===== src/rtl/uart_defs_pkg.sv =====
// uart_defs_pkg: UART state encodings, default oversampling ratio and the
// even-parity definition shared by the receiver and the transmitter.
package uart_defs_pkg;
  localparam int OVERSAMPLE_DEF = 16;
  typedef enum logic [2:0] {
    RX_IDLE, RX_START, RX_DATA, RX_PARITY, RX_STOP, RX_WAIT_HIGH
  } rx_state_e;
  typedef enum logic [2:0] {
    TX_IDLE, TX_START, TX_DATA, TX_PARITY, TX_STOP
  } tx_state_e;
  // Even parity: XOR of data and parity bit is 0 on a good frame.
  function automatic logic even_parity(input logic [15:0] d);
    return ^d;
  endfunction
endpackage


===== src/rtl/uart_sync.sv =====
// uart_sync: 2-FF synchronizer with a configurable reset value.
module uart_sync #(
  parameter logic RST_VAL = 1'b1
) (
  input  logic clk_i,
  input  logic rst_i,
  input  logic d_i,
  output logic q_o
);
  logic [1:0] sync_q;
  always_ff @(posedge clk_i or posedge rst_i)
    if (rst_i) sync_q <= {2{RST_VAL}};
    else sync_q <= {sync_q[0], d_i};
  assign q_o = sync_q[1];
endmodule


===== src/rtl/uart_rx.sv =====
// uart_rx: 8N1 UART receiver on a 16x oversample tick, with framing-error flag.
// Define UART_RX_PARITY_EN to add an even-parity bit and o_Parity_Err.
module uart_rx
  import uart_defs_pkg::*;
#(
  parameter int Bits       = 8,
  parameter int SB_TICK    = 16,
  parameter int OVERSAMPLE = OVERSAMPLE_DEF
) (
  input  logic            i_Clock,
  input  logic            i_reset,
  input  logic            i_bd,
  input  logic            i_Rx_Serial,
  output logic [Bits-1:0] o_Rx_Byte,
  output logic            o_Rx_Done,
  output logic            o_Rx_Active,
  output logic            o_Frame_Err,
  output logic            o_Parity_Err
);
  localparam int TW = $clog2(OVERSAMPLE > SB_TICK ? OVERSAMPLE : SB_TICK);
  localparam int BW = $clog2(Bits) + 1;
  localparam logic [TW-1:0] T_HALF = TW'(OVERSAMPLE / 2 - 1);
  localparam logic [TW-1:0] T_BIT  = TW'(OVERSAMPLE - 1);
  localparam logic [TW-1:0] T_STOP = TW'(SB_TICK - 1);
`ifdef UART_RX_PARITY_EN
  localparam rx_state_e AFTER_DATA = RX_PARITY;
`else
  localparam rx_state_e AFTER_DATA = RX_STOP;
`endif
  rx_state_e       state_q, state_d;
  logic [TW-1:0]   tick_q, tick_d;
  logic [BW-1:0]   bit_q, bit_d;
  logic [Bits-1:0] shift_q, shift_d, byte_q, byte_d;
  logic            done_q, done_d, ferr_q, ferr_d, rx_s;
  uart_sync #(.RST_VAL(1'b1)) u_sync (
    .clk_i(i_Clock), .rst_i(i_reset), .d_i(i_Rx_Serial), .q_o(rx_s)
  );
`ifdef UART_RX_PARITY_EN
  logic par_q, par_d, perr_q, perr_d;
`endif
  always_comb begin
    state_d = state_q;
    tick_d  = tick_q;
    bit_d   = bit_q;
    shift_d = shift_q;
    byte_d  = byte_q;
    done_d  = 1'b0;
    ferr_d  = ferr_q;
`ifdef UART_RX_PARITY_EN
    par_d   = par_q;
    perr_d  = perr_q;
`endif
    case (state_q)
      RX_IDLE: begin
        tick_d = '0;
        if (!rx_s) state_d = RX_START;
      end
      RX_START: if (i_bd) begin
        tick_d = (tick_q == T_HALF) ? '0 : tick_q + TW'(1);
        bit_d  = '0;
        if (tick_q == T_HALF) state_d = rx_s ? RX_IDLE : RX_DATA;
      end
      RX_DATA: if (i_bd) begin
        tick_d = (tick_q == T_BIT) ? '0 : tick_q + TW'(1);
        if (tick_q == T_BIT) begin
          shift_d = {rx_s, shift_q[Bits-1:1]};
          bit_d   = bit_q + BW'(1);
          if (bit_q == BW'(Bits - 1)) state_d = AFTER_DATA;
        end
      end
`ifdef UART_RX_PARITY_EN
      RX_PARITY: if (i_bd) begin
        tick_d = (tick_q == T_BIT) ? '0 : tick_q + TW'(1);
        if (tick_q == T_BIT) begin
          par_d   = rx_s;
          state_d = RX_STOP;
        end
      end
`endif
      RX_STOP: if (i_bd) begin
        tick_d = (tick_q == T_STOP) ? '0 : tick_q + TW'(1);
        if (tick_q == T_STOP) begin
          done_d  = 1'b1;
          byte_d  = shift_q;
          ferr_d  = !rx_s;
`ifdef UART_RX_PARITY_EN
          perr_d  = even_parity(16'(shift_q)) ^ par_q;
`endif
          state_d = rx_s ? RX_IDLE : RX_WAIT_HIGH;
        end
      end
      // A held-low line must return high before a new start edge is accepted.
      RX_WAIT_HIGH: if (rx_s) state_d = RX_IDLE;
      default: state_d = RX_IDLE;
    endcase
  end
  always_ff @(posedge i_Clock or posedge i_reset)
    if (i_reset) begin
      state_q <= RX_IDLE;
      tick_q  <= '0;
      bit_q   <= '0;
      shift_q <= '0;
      byte_q  <= '0;
      done_q  <= 1'b0;
      ferr_q  <= 1'b0;
`ifdef UART_RX_PARITY_EN
      par_q   <= 1'b0;
      perr_q  <= 1'b0;
`endif
    end else begin
      state_q <= state_d;
      tick_q  <= tick_d;
      bit_q   <= bit_d;
      shift_q <= shift_d;
      byte_q  <= byte_d;
      done_q  <= done_d;
      ferr_q  <= ferr_d;
`ifdef UART_RX_PARITY_EN
      par_q   <= par_d;
      perr_q  <= perr_d;
`endif
    end
  assign o_Rx_Byte   = byte_q;
  assign o_Rx_Done   = done_q;
  assign o_Rx_Active = state_q != RX_IDLE;
  assign o_Frame_Err = ferr_q;
`ifdef UART_RX_PARITY_EN
  assign o_Parity_Err = perr_q;
`else
  assign o_Parity_Err = 1'b0;
`endif
endmodule


===== config.mk =====
export PLATFORM = ihp-sg13g2
export DESIGN_NAME = uart_rx
export DESIGN_NICKNAME = d
export VERILOG_FILES = /design/src/rtl/uart_defs_pkg.sv /design/src/rtl/uart_sync.sv /design/src/rtl/uart_rx.sv
export SDC_FILE = /design/constraint.sdc
export NUM_CORES = 1
export LEC_CHECK = 0
export BUFFER_PORTS_ARGS = -buffer_cell sg13g2_buf_2
export CAP_MARGIN = 20
export CORE_UTILIZATION = 44
export CTS_CLUSTER_DIAMETER = 100
export CTS_CLUSTER_SIZE = 4
export DETAILED_ROUTE_END_ITERATION = 6
export GPL_ROUTABILITY_DRIVEN = 1
export GPL_TIMING_DRIVEN = 0
export PLACE_DENSITY = 0.61
export SYNTH_ARGS = -nofsm -noshare
export SYNTH_HDL_FRONTEND = slang
export SYNTH_SLANG_ARGS = --single-unit
export TNS_END_PERCENT = 1

===== constraint.sdc =====
create_clock -name i_Clock -period 3.1 [get_ports i_Clock]
set_input_delay 0.31 -clock i_Clock [delete_from_list [all_inputs] [get_ports i_Clock]]
set_output_delay 0.31 -clock i_Clock [all_outputs]
set_load 0.05 [all_outputs]

==> results of run 1 <==
## metal layers
| metal | GRT usage | vias up | wire, µm | part of all wire |
|---|---|---|---|---|
| Metal3 | 0.07938 | 24 | 1924 | 0.44 |
| Metal4 | 0 | 0 | 106 | 0.024 |
| Metal2 | 0.1334 | 531 | 2381 | 0.54 |
| Metal5 | 0 | - | 0 | 0 |
| Metal1 | - | 622 | - | - |
## power breakdown
group | total [mW] | switching, mW | internal (mW)
registers | 0.604 | 0.0226 | 0.581
logic | 0.209 | 0.121 | 0.0876
clock network | 0.199 | 0.0917 | 0.107
total | 1.01 | 0.235 | 0.776
## synth_stat cells (3+ instances only)
cell | n | area [µm²]
nor2b_1 | 4 | 36.29
or3_1 | 3 | 38.10
dfrbpq_1 | 31 | 1519
a221oi_1 | 7 | 101.6
mux2_1 | 16 | 290.3
a21oi_1 | 10 | 90.72
and3_1 | 3 | 38.10
inv_1 | 8 | 43.55
nor3_1 | 5 | 45.36
and2_1 | 3 | 27.22
buf_1 | 4 | 29.03
buf_8 | 4 | 94.35
a21o_1 | 4 | 50.80
nand4_1 | 4 | 43.55
o21ai_1 | 12 | 108.9
nand2_1 | 9 | 65.32
## worst max-delay path: stages, from the launching register on
cell and delay (ns):
dfrbpq_1 0.25, nor2_2 0.11, buf_1 0.11, buf_1 0.18, nand2_1 0.09, buf_2 0.15
## cell type report
class                      count  area (µm²)  area share
sequential                    31        1519      0.4753
multi-input combinational     96        1118      0.3498
timing repair buffer          26       212.3     0.06644
buffer                        10       152.4     0.04770
clock buffer                   9       130.6     0.04089
inverter                       9       50.80     0.01590
tie                            1       7.258    0.002271
clock inverter                 1       5.443    0.001704
## registers in the layout (all words and copies together) (netlist names)
name and count:
bit_q 4, o_Frame_Err 1, o_Rx_Byte 8, o_Rx_Done 1, shift_q 8, state_q 3, tick_q 4, u_sync.sync_q 2
## stage by stage
step | hold slack [ns] | worst slack (ns)
2_1_floorplan | 0.1836 | 2.046
3_3_place_gp | 0.1846 | 1.785
3_5_place_dp | 0.1842 | 1.646
4_1_cts | 0.1903 | 1.684
5_1_grt | 0.1794 | 1.565
6_report | 0.1936 | 1.690
## kinds of logic (layout without fill, tap and decap cells)
| kind of cell | Yosys count | after routing | share of synthesized area |
|---|---|---|---|
| flip-flops | 31 | 31 | 0.5335 |
| buffers and inverters | 19 | 55 | 0.07138 |
| AO/OA/AOI/OAI | 34 | 34 | 0.1275 |
| multiplexers | 16 | 16 | 0.1020 |
| AND/OR/NAND/NOR | 46 | 46 | 0.1632 |
| other | 1 | 1 | 0.002549 |
## worst min-delay path by stage
stage | end | slack [ns] | from
floorplan | u_sync.sync_q[1]$_DFF_PP1_ | 0.18 | u_sync.sync_q[0]$_DFF_PP1_
global placement | u_sync.sync_q[1]$_DFF_PP1_ | 0.18 | u_sync.sync_q[0]$_DFF_PP1_
detailed placement | u_sync.sync_q[1]$_DFF_PP1_ | 0.18 | u_sync.sync_q[0]$_DFF_PP1_
CTS | u_sync.sync_q[0]$_DFF_PP1_ | 0.19 | i_Rx_Serial
global route | u_sync.sync_q[0]$_DFF_PP1_ | 0.18 | i_Rx_Serial
finish | u_sync.sync_q[1]$_DFF_PP1_ | 0.19 | u_sync.sync_q[0]$_DFF_PP1_
## layout by cell type (no fill, tap or decap)
cell type and count:
nand2_2 1, nand2b_2 1, a22oi_1 1, inv_1 9
nand4_1 4, buf_4 11, or4_1 1, buf_2 13
o21ai_1 12, and2_1 3, tielo 1, a21o_1 4
nor2b_1 4, and4_2 1, nand2b_1 2, mux2_1 16
nand2_1 9, a221oi_1 7, nor2_2 1, inv_2 1
buf_8 4, or2_1 2, a21oi_1 10, or3_1 3
nor4_1 2, nor3_1 5, or2_2 1, nor3_2 1
and3_1 3, buf_1 17, nand3_1 2, dfrbpq_1 31
==> reports/qor.txt, run 1 <==
Crit Reg-Reg Endpoint -> o_Rx_Byte[0]$_DFFE_PP0P_
Max FO, Critical Path -> 8
GP Congestion -> 0.4656
nets -> 188
drt pass-1 iters -> 4
Setup Viol. Count Final -> 0
r2r startpoint -> tick_q[3]$_DFFE_PP0P_
WHS Path Cells -> 0
initial antenna violation count -> 0
post-route design area -> 0.003195 mm²
ys flop type -> dfrbpq_1
TritonCTS clock tree -> done
Final Non-Filler Cells -> 183
Fin. Hold Viols -> 0
number of antenna diodes -> 0
Max Cap Violations -> 0
Vias -> 1177
initial core utilization -> 0.4698
R2R depth -> 6
Final Skew -> 0.006026 ns
cts bufs inserted -> 9
Setup crit start -> state_q[0]$_DFFE_PP0P_
core area -> 0.006060 mm²
Max Buffers Root-to-Sink -> 2
cts hold-fix bufs -> 0
final count of pins violating max slew -> 0
port buffer count -> 13
Synth Instances -> 147
Clk pin slew, worst setup/hold paths -> 0.04 ns
tap cells -> 0
Die Ht -> 115.4 µm
RSZ-0062 raised after global routing -> no
placement-stage cell area -> 0.003059 mm²
via/cell ratio -> 6.432
P per Cell Area -> 316.6 mW/mm²
GRT Total Usage -> 0.05147
gr ovfl total -> 0
register area share after synthesis -> 0.5335
vias in the first global route -> 1267
Post-DRT Antenna Nets -> 0
1st-iter DRT viols -> 74
largest net degree at the start of global routing -> 9
Avg Cell Area, Syn -> 19.37 µm²
clock root cell -> buf_4
clock sinks -> 31
crit path DAT -> 1.10 ns
Routed WL per cell -> 24.11 µm
critical path data required time -> 2.79 ns
Area growth, synth to finish -> 12.24%
Seq cells post-synth -> 31
FILL cells -> 354
fmax -> 709.0 MHz
Peak supply drop -> 2.111 mV
Post-CTS Resized -> 0
Hold Path Class -> flip-flop to flip-flop
library cells used by synthesis -> 31
die area -> 0.01333 mm²
pins over their fanout limit -> 0
Max-slew headroom -> 0.9074
HPWL Detailed -> 3358 µm
final worst-path cycle share -> 0.4550
Setup CP Type -> flip-flop to output port
Fin Setup TNS -> 0 ns
worst skew pair latency -> 0.22 ns
Placed Cells -> 173
Critical Path Start Type -> flip-flop
final core occ -> 0.5272
share of cells above drive strength 1 -> 0.1913
# rows -> 20
R2R Setup Slk -> 1.75 ns
total setup buffers inserted after CTS -> 0
status -> finished, final reports clean
Worst setup endpoint -> o_Rx_Active
Cell Area, Synth -> 0.002847 mm²
die width -> 115.4 µm
syn_nets -> 151
DRT Wirelength -> 4412 µm
I/O pin count -> 16
P_leak -> 192.8 nW
minimum clock period -> 1.410 ns
Worst Setup End Kind -> output port
worst slew pin tran -> 0.2323 ns
Final Power -> 1.012 mW
CTS HTree Levels -> 3
first-pass GRT wire length -> 7711 µm
Ys Warns -> 1
Post-route DRC -> 0
Note: power is estimated with default switching activity, not from simulation.
==> inputs of run 2 (changes only) <==
--- a/config.mk
+++ b/config.mk
@@ -13,7 +13,7 @@
 export DETAILED_ROUTE_END_ITERATION = 6
 export GPL_ROUTABILITY_DRIVEN = 1
 export GPL_TIMING_DRIVEN = 0
-export PLACE_DENSITY = 0.61
+export PLACE_DENSITY = 0.63
 export SYNTH_ARGS = -nofsm -noshare
 export SYNTH_HDL_FRONTEND = slang
 export SYNTH_SLANG_ARGS = --single-unit
==> constraint.sdc (replaced) <==
create_clock -name i_Clock -period 1.2 [get_ports i_Clock]
set_input_delay 0.12 -clock i_Clock [delete_from_list [all_inputs] [get_ports i_Clock]]
set_output_delay 0.12 -clock i_Clock [all_outputs]
set_load 0.05 [all_outputs]
==> reports/qor.txt, run 2 (synthesized netlist as in run 1, its figures left out) <==
vias in the first global route -> 1275 (+0.63%)
P_leak -> 193.3 nW (+0.29%)
Hold Path Class -> flip-flop to flip-flop
Metal2 WL -> 2453 µm (+3.0%)
Max Used Layer -> Metal4
Fin Setup TNS -> 0 ns (unchanged)
Vias -> 1249 (+6.1%)
DRT Wirelength -> 4862 µm (+10%)
minimum clock period -> 1.142 ns
Die Ht -> 115.4 µm (unchanged)
final worst-path setup slack -> 0.05845 ns (-1.631 ns)
Max Cap Violations -> 0 (unchanged)
worst slew pin tran -> 0.2388 ns (+0.006528 ns)
Max FO, Critical Path -> 8 (unchanged)
initial antenna violation count -> 0 (unchanged)
Metal4 WL -> 207 µm (+95%)
share of cells above drive strength 1 -> 0.2394 (+0.04810)
Fin. Hold Viols -> 0 (unchanged)
GP Congestion -> 0.4698 (+0.90%)
Post-DRT Antenna Nets -> 0 (unchanged)
HPWL Detailed -> 3518 µm (+4.7%)
fmax -> 876.0 MHz
Post-route DRC -> 0 (unchanged)
Critical Path Start Type -> flip-flop
cts bufs inserted -> 9 (unchanged)
worst skew pair latency -> 0.22 ns (about the same)
critical path data required time -> 1.29 ns (-1.50 ns)
Worst Setup End Kind -> flip-flop
switching power -> 0.6181 mW (+160%)
Comb power frac -> 0.216 (+0.010)
Sw Share -> 0.2328 (about the same)
status -> finished, final reports clean
Area growth, synth to finish -> 15.30%
Routed WL per cell -> 25.86 µm (+7.3%)
gr ovfl total -> 0 (unchanged)
GRT Total Usage -> 0.05440 (+0.002935)
most common cell after layout, fill and taps aside -> dfrbpq_1
Setup CP Type -> flip-flop to flip-flop
port buffer count -> 13 (unchanged)
Seq pwr share -> 0.593 (-0.004)
number of antenna diodes -> 0 (unchanged)
initial core utilization -> 0.4698 (unchanged)
largest net degree at the start of global routing -> 9 (unchanged)
tap cells -> 0 (unchanged)
Setup Viol. Count Final -> 0 (unchanged)
via/cell ratio -> 6.644 (+3.3%)
first-pass GRT wire length -> 8186 µm (+6.2%)
die area -> 0.01333 mm² (unchanged)
clock root cell -> buf_4
drt pass-1 iters -> 4 (unchanged)
clock share of power -> 0.191 (-0.005)
1st-iter DRT viols -> 132 (+78%)
# rows -> 20 (unchanged)
commonest cells after routing, fill and taps aside -> dfrbpq_1 (26), buf_1 (17), mux2_1 (16)
core area -> 0.006060 mm² (unchanged)
Final Skew -> 0.005384 ns (-0.0006417 ns)
Max Buffers Root-to-Sink -> 2 (unchanged)
TritonCTS clock tree -> done
Max-slew headroom -> 0.9048 (-0.002603)
I/O pin count -> 16 (unchanged)
P per Cell Area -> 808.8 mW/mm² (+160%)
final count of pins violating max slew -> 0 (unchanged)
CTS HTree Levels -> 3 (unchanged)
routed wire length on Metal3 -> 2201 µm (+14%)
post-placement worst setup slack -> -0.1885 ns (-1.835 ns)
nets -> 193 (+2.7%)
RSZ-0062 raised after global routing -> no
Clk pin slew, worst setup/hold paths -> 0.04 ns (about the same)
Peak supply drop -> 9.098 mV (+330%)
final worst-path cycle share -> 0.9513
die width -> 115.4 µm (unchanged)
pins over their fanout limit -> 0 (unchanged)
clock sinks -> 31 (unchanged)
crit path DAT -> 1.24 ns (+0.14 ns)
P_int -> 2.037 mW (+160%)
-- run 2: layer usage --
metal	up-vias	GRT usage
Metal5	-	0
Metal4	0	0.002101
Metal2	565	0.1369
Metal1	634	-
Metal3	50	0.08541
-- run 2: critical path, cell delays in order, from the launching register on --
cell	delay [ns]
dfrbpq_2	0.23
buf_8	0.09
buf_1	0.15
nor3_2	0.14
buf_8	0.10
buf_4	0.12
mux2_1	0.17
-- run 2: power by group through the flow --
stage	combinational, mW	clock [mW]	sequential [mW]
3_5_place_dp	0.544	0	1.58
5_1_grt	0.626	0.574	1.58
6_report	0.572	0.508	1.57
3_3_place_gp	0.493	0	1.57
4_1_cts	0.552	0.528	1.56
2_1_floorplan	0.409	0	1.56
-- run 2: metrics by stage --
stage | cells | area, µm² | power (mW) | util | hold slack, ns
after CTS | 184 | 3219 | 2.644 | 0.5311 | 0.004873
after detailed placement | 174 | 3066 | 2.120 | 0.5060 | 0.1885
after floorplan | 147 | 2847 | 1.969 | - | 0.1708
after global routing | 188 | 3282 | 2.780 | 0.5416 | 0.1806
final | 188 | 3282 | 2.655 | 0.5416 | 0.2014
after global placement | 160 | 2965 | 2.068 | 0.4892 | 0.1849
-- run 2: timing repair --
action,in CTS,in global routing
pin swaps,1,2
endpoints found under the setup margin,16,18
setup buffers,0,3
endpoints found under the hold margin,0,1
hold buffers,0,1
gates resized for setup,7,7
-- run 2: cell type report --
class | instances | area (µm²)
Multi-Input combinational cell | 96 | 1121
Clock inverter | 1 | 5.443
Sequential cell | 31 | 1528
Clock buffer | 9 | 130.6
Tie cell | 1 | 7.258
Inverter | 9 | 50.80
Buffer | 10 | 152.4
Timing Repair Buffer | 31 | 286.7
Fill cell | 327 | 2778
-- run 2: final timing paths --
path,startpoint,to,slack [ns],cells after the start
worst max-delay path,state_q[0]$_DFFE_PP0P_,o_Rx_Byte[1]$_DFFE_PP0P_,0.06,6
worst min-delay path,u_sync.sync_q[0]$_DFF_PP1_,u_sync.sync_q[1]$_DFF_PP1_,0.20,0
worst max register to register,state_q[0]$_DFFE_PP0P_,o_Rx_Byte[1]$_DFFE_PP0P_,0.06,6
worst min register to register,u_sync.sync_q[0]$_DFF_PP1_,u_sync.sync_q[1]$_DFF_PP1_,0.20,0
max in group asynchronous,i_reset,o_Rx_Byte[7]$_DFFE_PP0P_,0.53,4
min in group asynchronous,i_reset,state_q[0]$_DFFE_PP0P_,0.34,3
==> inputs of run 3 (changes only) <==
--- a/config.mk
+++ b/config.mk
@@ -7,6 +7,7 @@
 export LEC_CHECK = 0
 export BUFFER_PORTS_ARGS = -buffer_cell sg13g2_buf_2
 export CAP_MARGIN = 20
+export CORE_ASPECT_RATIO = 1.1
 export CORE_UTILIZATION = 44
 export CTS_CLUSTER_DIAMETER = 100
 export CTS_CLUSTER_SIZE = 4
==> reports/qor.txt, run 3 (synthesized netlist as in run 1, its figures left out) <==
clock root cell -> buf_4
Post-route DRC -> 0 (unchanged)
Max FO, Critical Path -> 8 (unchanged)
vias in the first global route -> 1272 (-0.24%)
GP Congestion -> 0.4588 (-2.3%)
Routed WL per cell -> 25.78 µm (-0.30%)
Hold Path Class -> input pin to flip-flop
HPWL Detailed -> 3621 µm (+2.9%)
final core occ -> 0.5442 (+0.002558)
tap cells -> 0 (unchanged)
cts bufs inserted -> 9 (unchanged)
Die Ht -> 119.4 µm (+3.4%)
pins over their fanout limit -> 0 (unchanged)
Worst Setup End Kind -> flip-flop
first-pass GRT wire length -> 7970 µm (-2.6%)
minimum clock period -> 1.137 ns (-0.004891 ns)
status -> finished, final reports clean
initial core utilization -> 0.4699 (about the same)
Final Non-Filler Cells -> 189 (+0.53%)
share of cells above drive strength 1 -> 0.2487 (+0.009316)
Max Cap Violations -> 0 (unchanged)
P_leak -> 191.5 nW (-0.95%)
Area growth, synth to finish -> 15.81%
final count of pins violating max slew -> 0 (unchanged)
Max-slew headroom -> 0.8888 (-0.01593)
drt pass-1 iters -> 4 (unchanged)
final worst-path cycle share -> 0.9472 (-0.004076)
Placed Cells -> 174 (unchanged)
nets -> 194 (+0.52%)
core area -> 0.006058 mm² (about the same)
Final Skew -> 0.004902 ns (-0.0004816 ns)
die area -> 0.01333 mm² (about the same)
RSZ-0062 raised after global routing -> yes
clock sinks -> 31 (unchanged)
crit path DAT -> 1.24 ns (about the same)
Peak supply drop -> 3.841 mV (-58%)
FF/Latch Area -> 0.001528 mm² (unchanged)
gr ovfl total -> 0 (unchanged)
P per Cell Area -> 813.0 mW/mm² (+0.51%)
die width -> 111.7 µm (-3.2%)
critical path data required time -> 1.30 ns (about the same)
Critical Path Start Type -> flip-flop
footprint of the multi-input gates -> 0.001121 mm² (unchanged)
Clk pin slew, worst setup/hold paths -> 0.04 ns (about the same)
commonest cells after routing, fill and taps aside -> dfrbpq_1 (26), buf_2 (16), mux2_1 (16), buf_1 (16), buf_4 (13)
Setup CP Type -> flip-flop to flip-flop
port buffer count -> 13 (unchanged)
most common cell after layout, fill and taps aside -> dfrbpq_1
Setup Viol. Count Final -> 0 (unchanged)
Vias -> 1272 (+1.8%)
Post-DRT Antenna Nets -> 0 (unchanged)
TritonCTS clock tree -> done
DRT Wirelength -> 4873 µm (+0.23%)
FILL cells -> 335 (+2.4%)
Max Buffers Root-to-Sink -> 2 (unchanged)
# rows -> 21 (+5.0%)
initial antenna violation count -> 0 (unchanged)
worst skew pair latency -> 0.22 ns (about the same)
via/cell ratio -> 6.730 (+1.3%)
worst slew pin tran -> 0.2787 ns (+0.03993 ns)
largest net degree at the start of global routing -> 9 (unchanged)
number of antenna diodes -> 0 (unchanged)
CTS HTree Levels -> 3 (unchanged)
I/O pin count -> 16 (unchanged)
Fin. Hold Viols -> 0 (unchanged)
fmax -> 879.8 MHz (+0.43%)
GRT Total Usage -> 0.05610 (+0.001700)
1st-iter DRT viols -> 88 (-33%)
[run 3: cell types whose count changed in the layout (fill, tap and decap cells not counted)]
cell and delta:
buf_4 -2, buf_1 -1, buf_8 +1, buf_2 +3
[run 3: routing by layer]
metal	vias up	track usage	wire length, µm
Metal5	-	0	0
Metal4	0	0	267
Metal3	46	0.07741	1955
Metal2	588	0.1572	2650
Metal1	638	-	-
[run 3: report_power, final]
| group | internal (mW) | switching [mW] |
|---|---|---|
| Combinational | 0.251 | 0.337 |
| Clock | 0.276 | 0.239 |
| Sequential | 1.51 | 0.0629 |
| Total | 2.04 | 0.639 |
[run 3: path summary, 6_finish.rpt]
| check | slack, ns | start | cells after the start | end |
|---|---|---|---|---|
| worst max-delay path | 0.06 | tick_q[0]$_DFFE_PP0P_ | 5 | shift_q[2]$_DFFE_PP0P_ |
| worst min-delay path | 0.19 | i_bd | 4 | state_q[1]$_DFFE_PP0P_ |
| worst max register to register | 0.06 | tick_q[0]$_DFFE_PP0P_ | 5 | shift_q[2]$_DFFE_PP0P_ |
| worst min register to register | 0.20 | u_sync.sync_q[0]$_DFF_PP1_ | 0 | u_sync.sync_q[1]$_DFF_PP1_ |
| max in group asynchronous | 0.54 | i_reset | 4 | o_Rx_Done$_DFF_PP0_ |
| min in group asynchronous | 0.31 | i_reset | 3 | tick_q[0]$_DFFE_PP0P_ |
[run 3: timing repair]
item                                    CTS  global route
endpoints found under the hold margin     1             0
pin swaps                                 0             2
hold buffers                              1             0
resized for setup                         8             8
setup buffers                             0             4
cloned                                    0             0
endpoints found under the setup margin   17            16
[run 3: critical path, cell delays in order (launching register included)]
cell	delay [ns]
dfrbpq_2	0.22
and4_2	0.22
nand4_1	0.17
buf_4	0.13
buf_2	0.13
mux2_1	0.16
[run 3: layout make-up]
cell class | instances | share of cell area
multi-input combinational | 96 | 0.3401
tie | 1 | 0.002201
buffer | 10 | 0.04678
inverter | 9 | 0.01541
clock buffer | 9 | 0.03963
timing repair buffer | 32 | 0.09081
sequential | 31 | 0.4634
clock inverter | 1 | 0.001651
[run 3: metrics by stage]
step	area, µm²	hold slack [ns]	TNS, ns	power, mW	setup WS [ns]
after floorplan	2847	0.1708	0	1.969	0.2063
after global placement	2965	0.1853	0	2.073	0.07052
after detailed placement	3066	0.1937	-1.495	2.128	-0.1731
after CTS	3237	0.1848	-0.001904	2.659	-0.001904
after global routing	3297	0.2042	-0.007612	2.817	-0.007612
final	3297	0.1942	0	2.680	0.06334
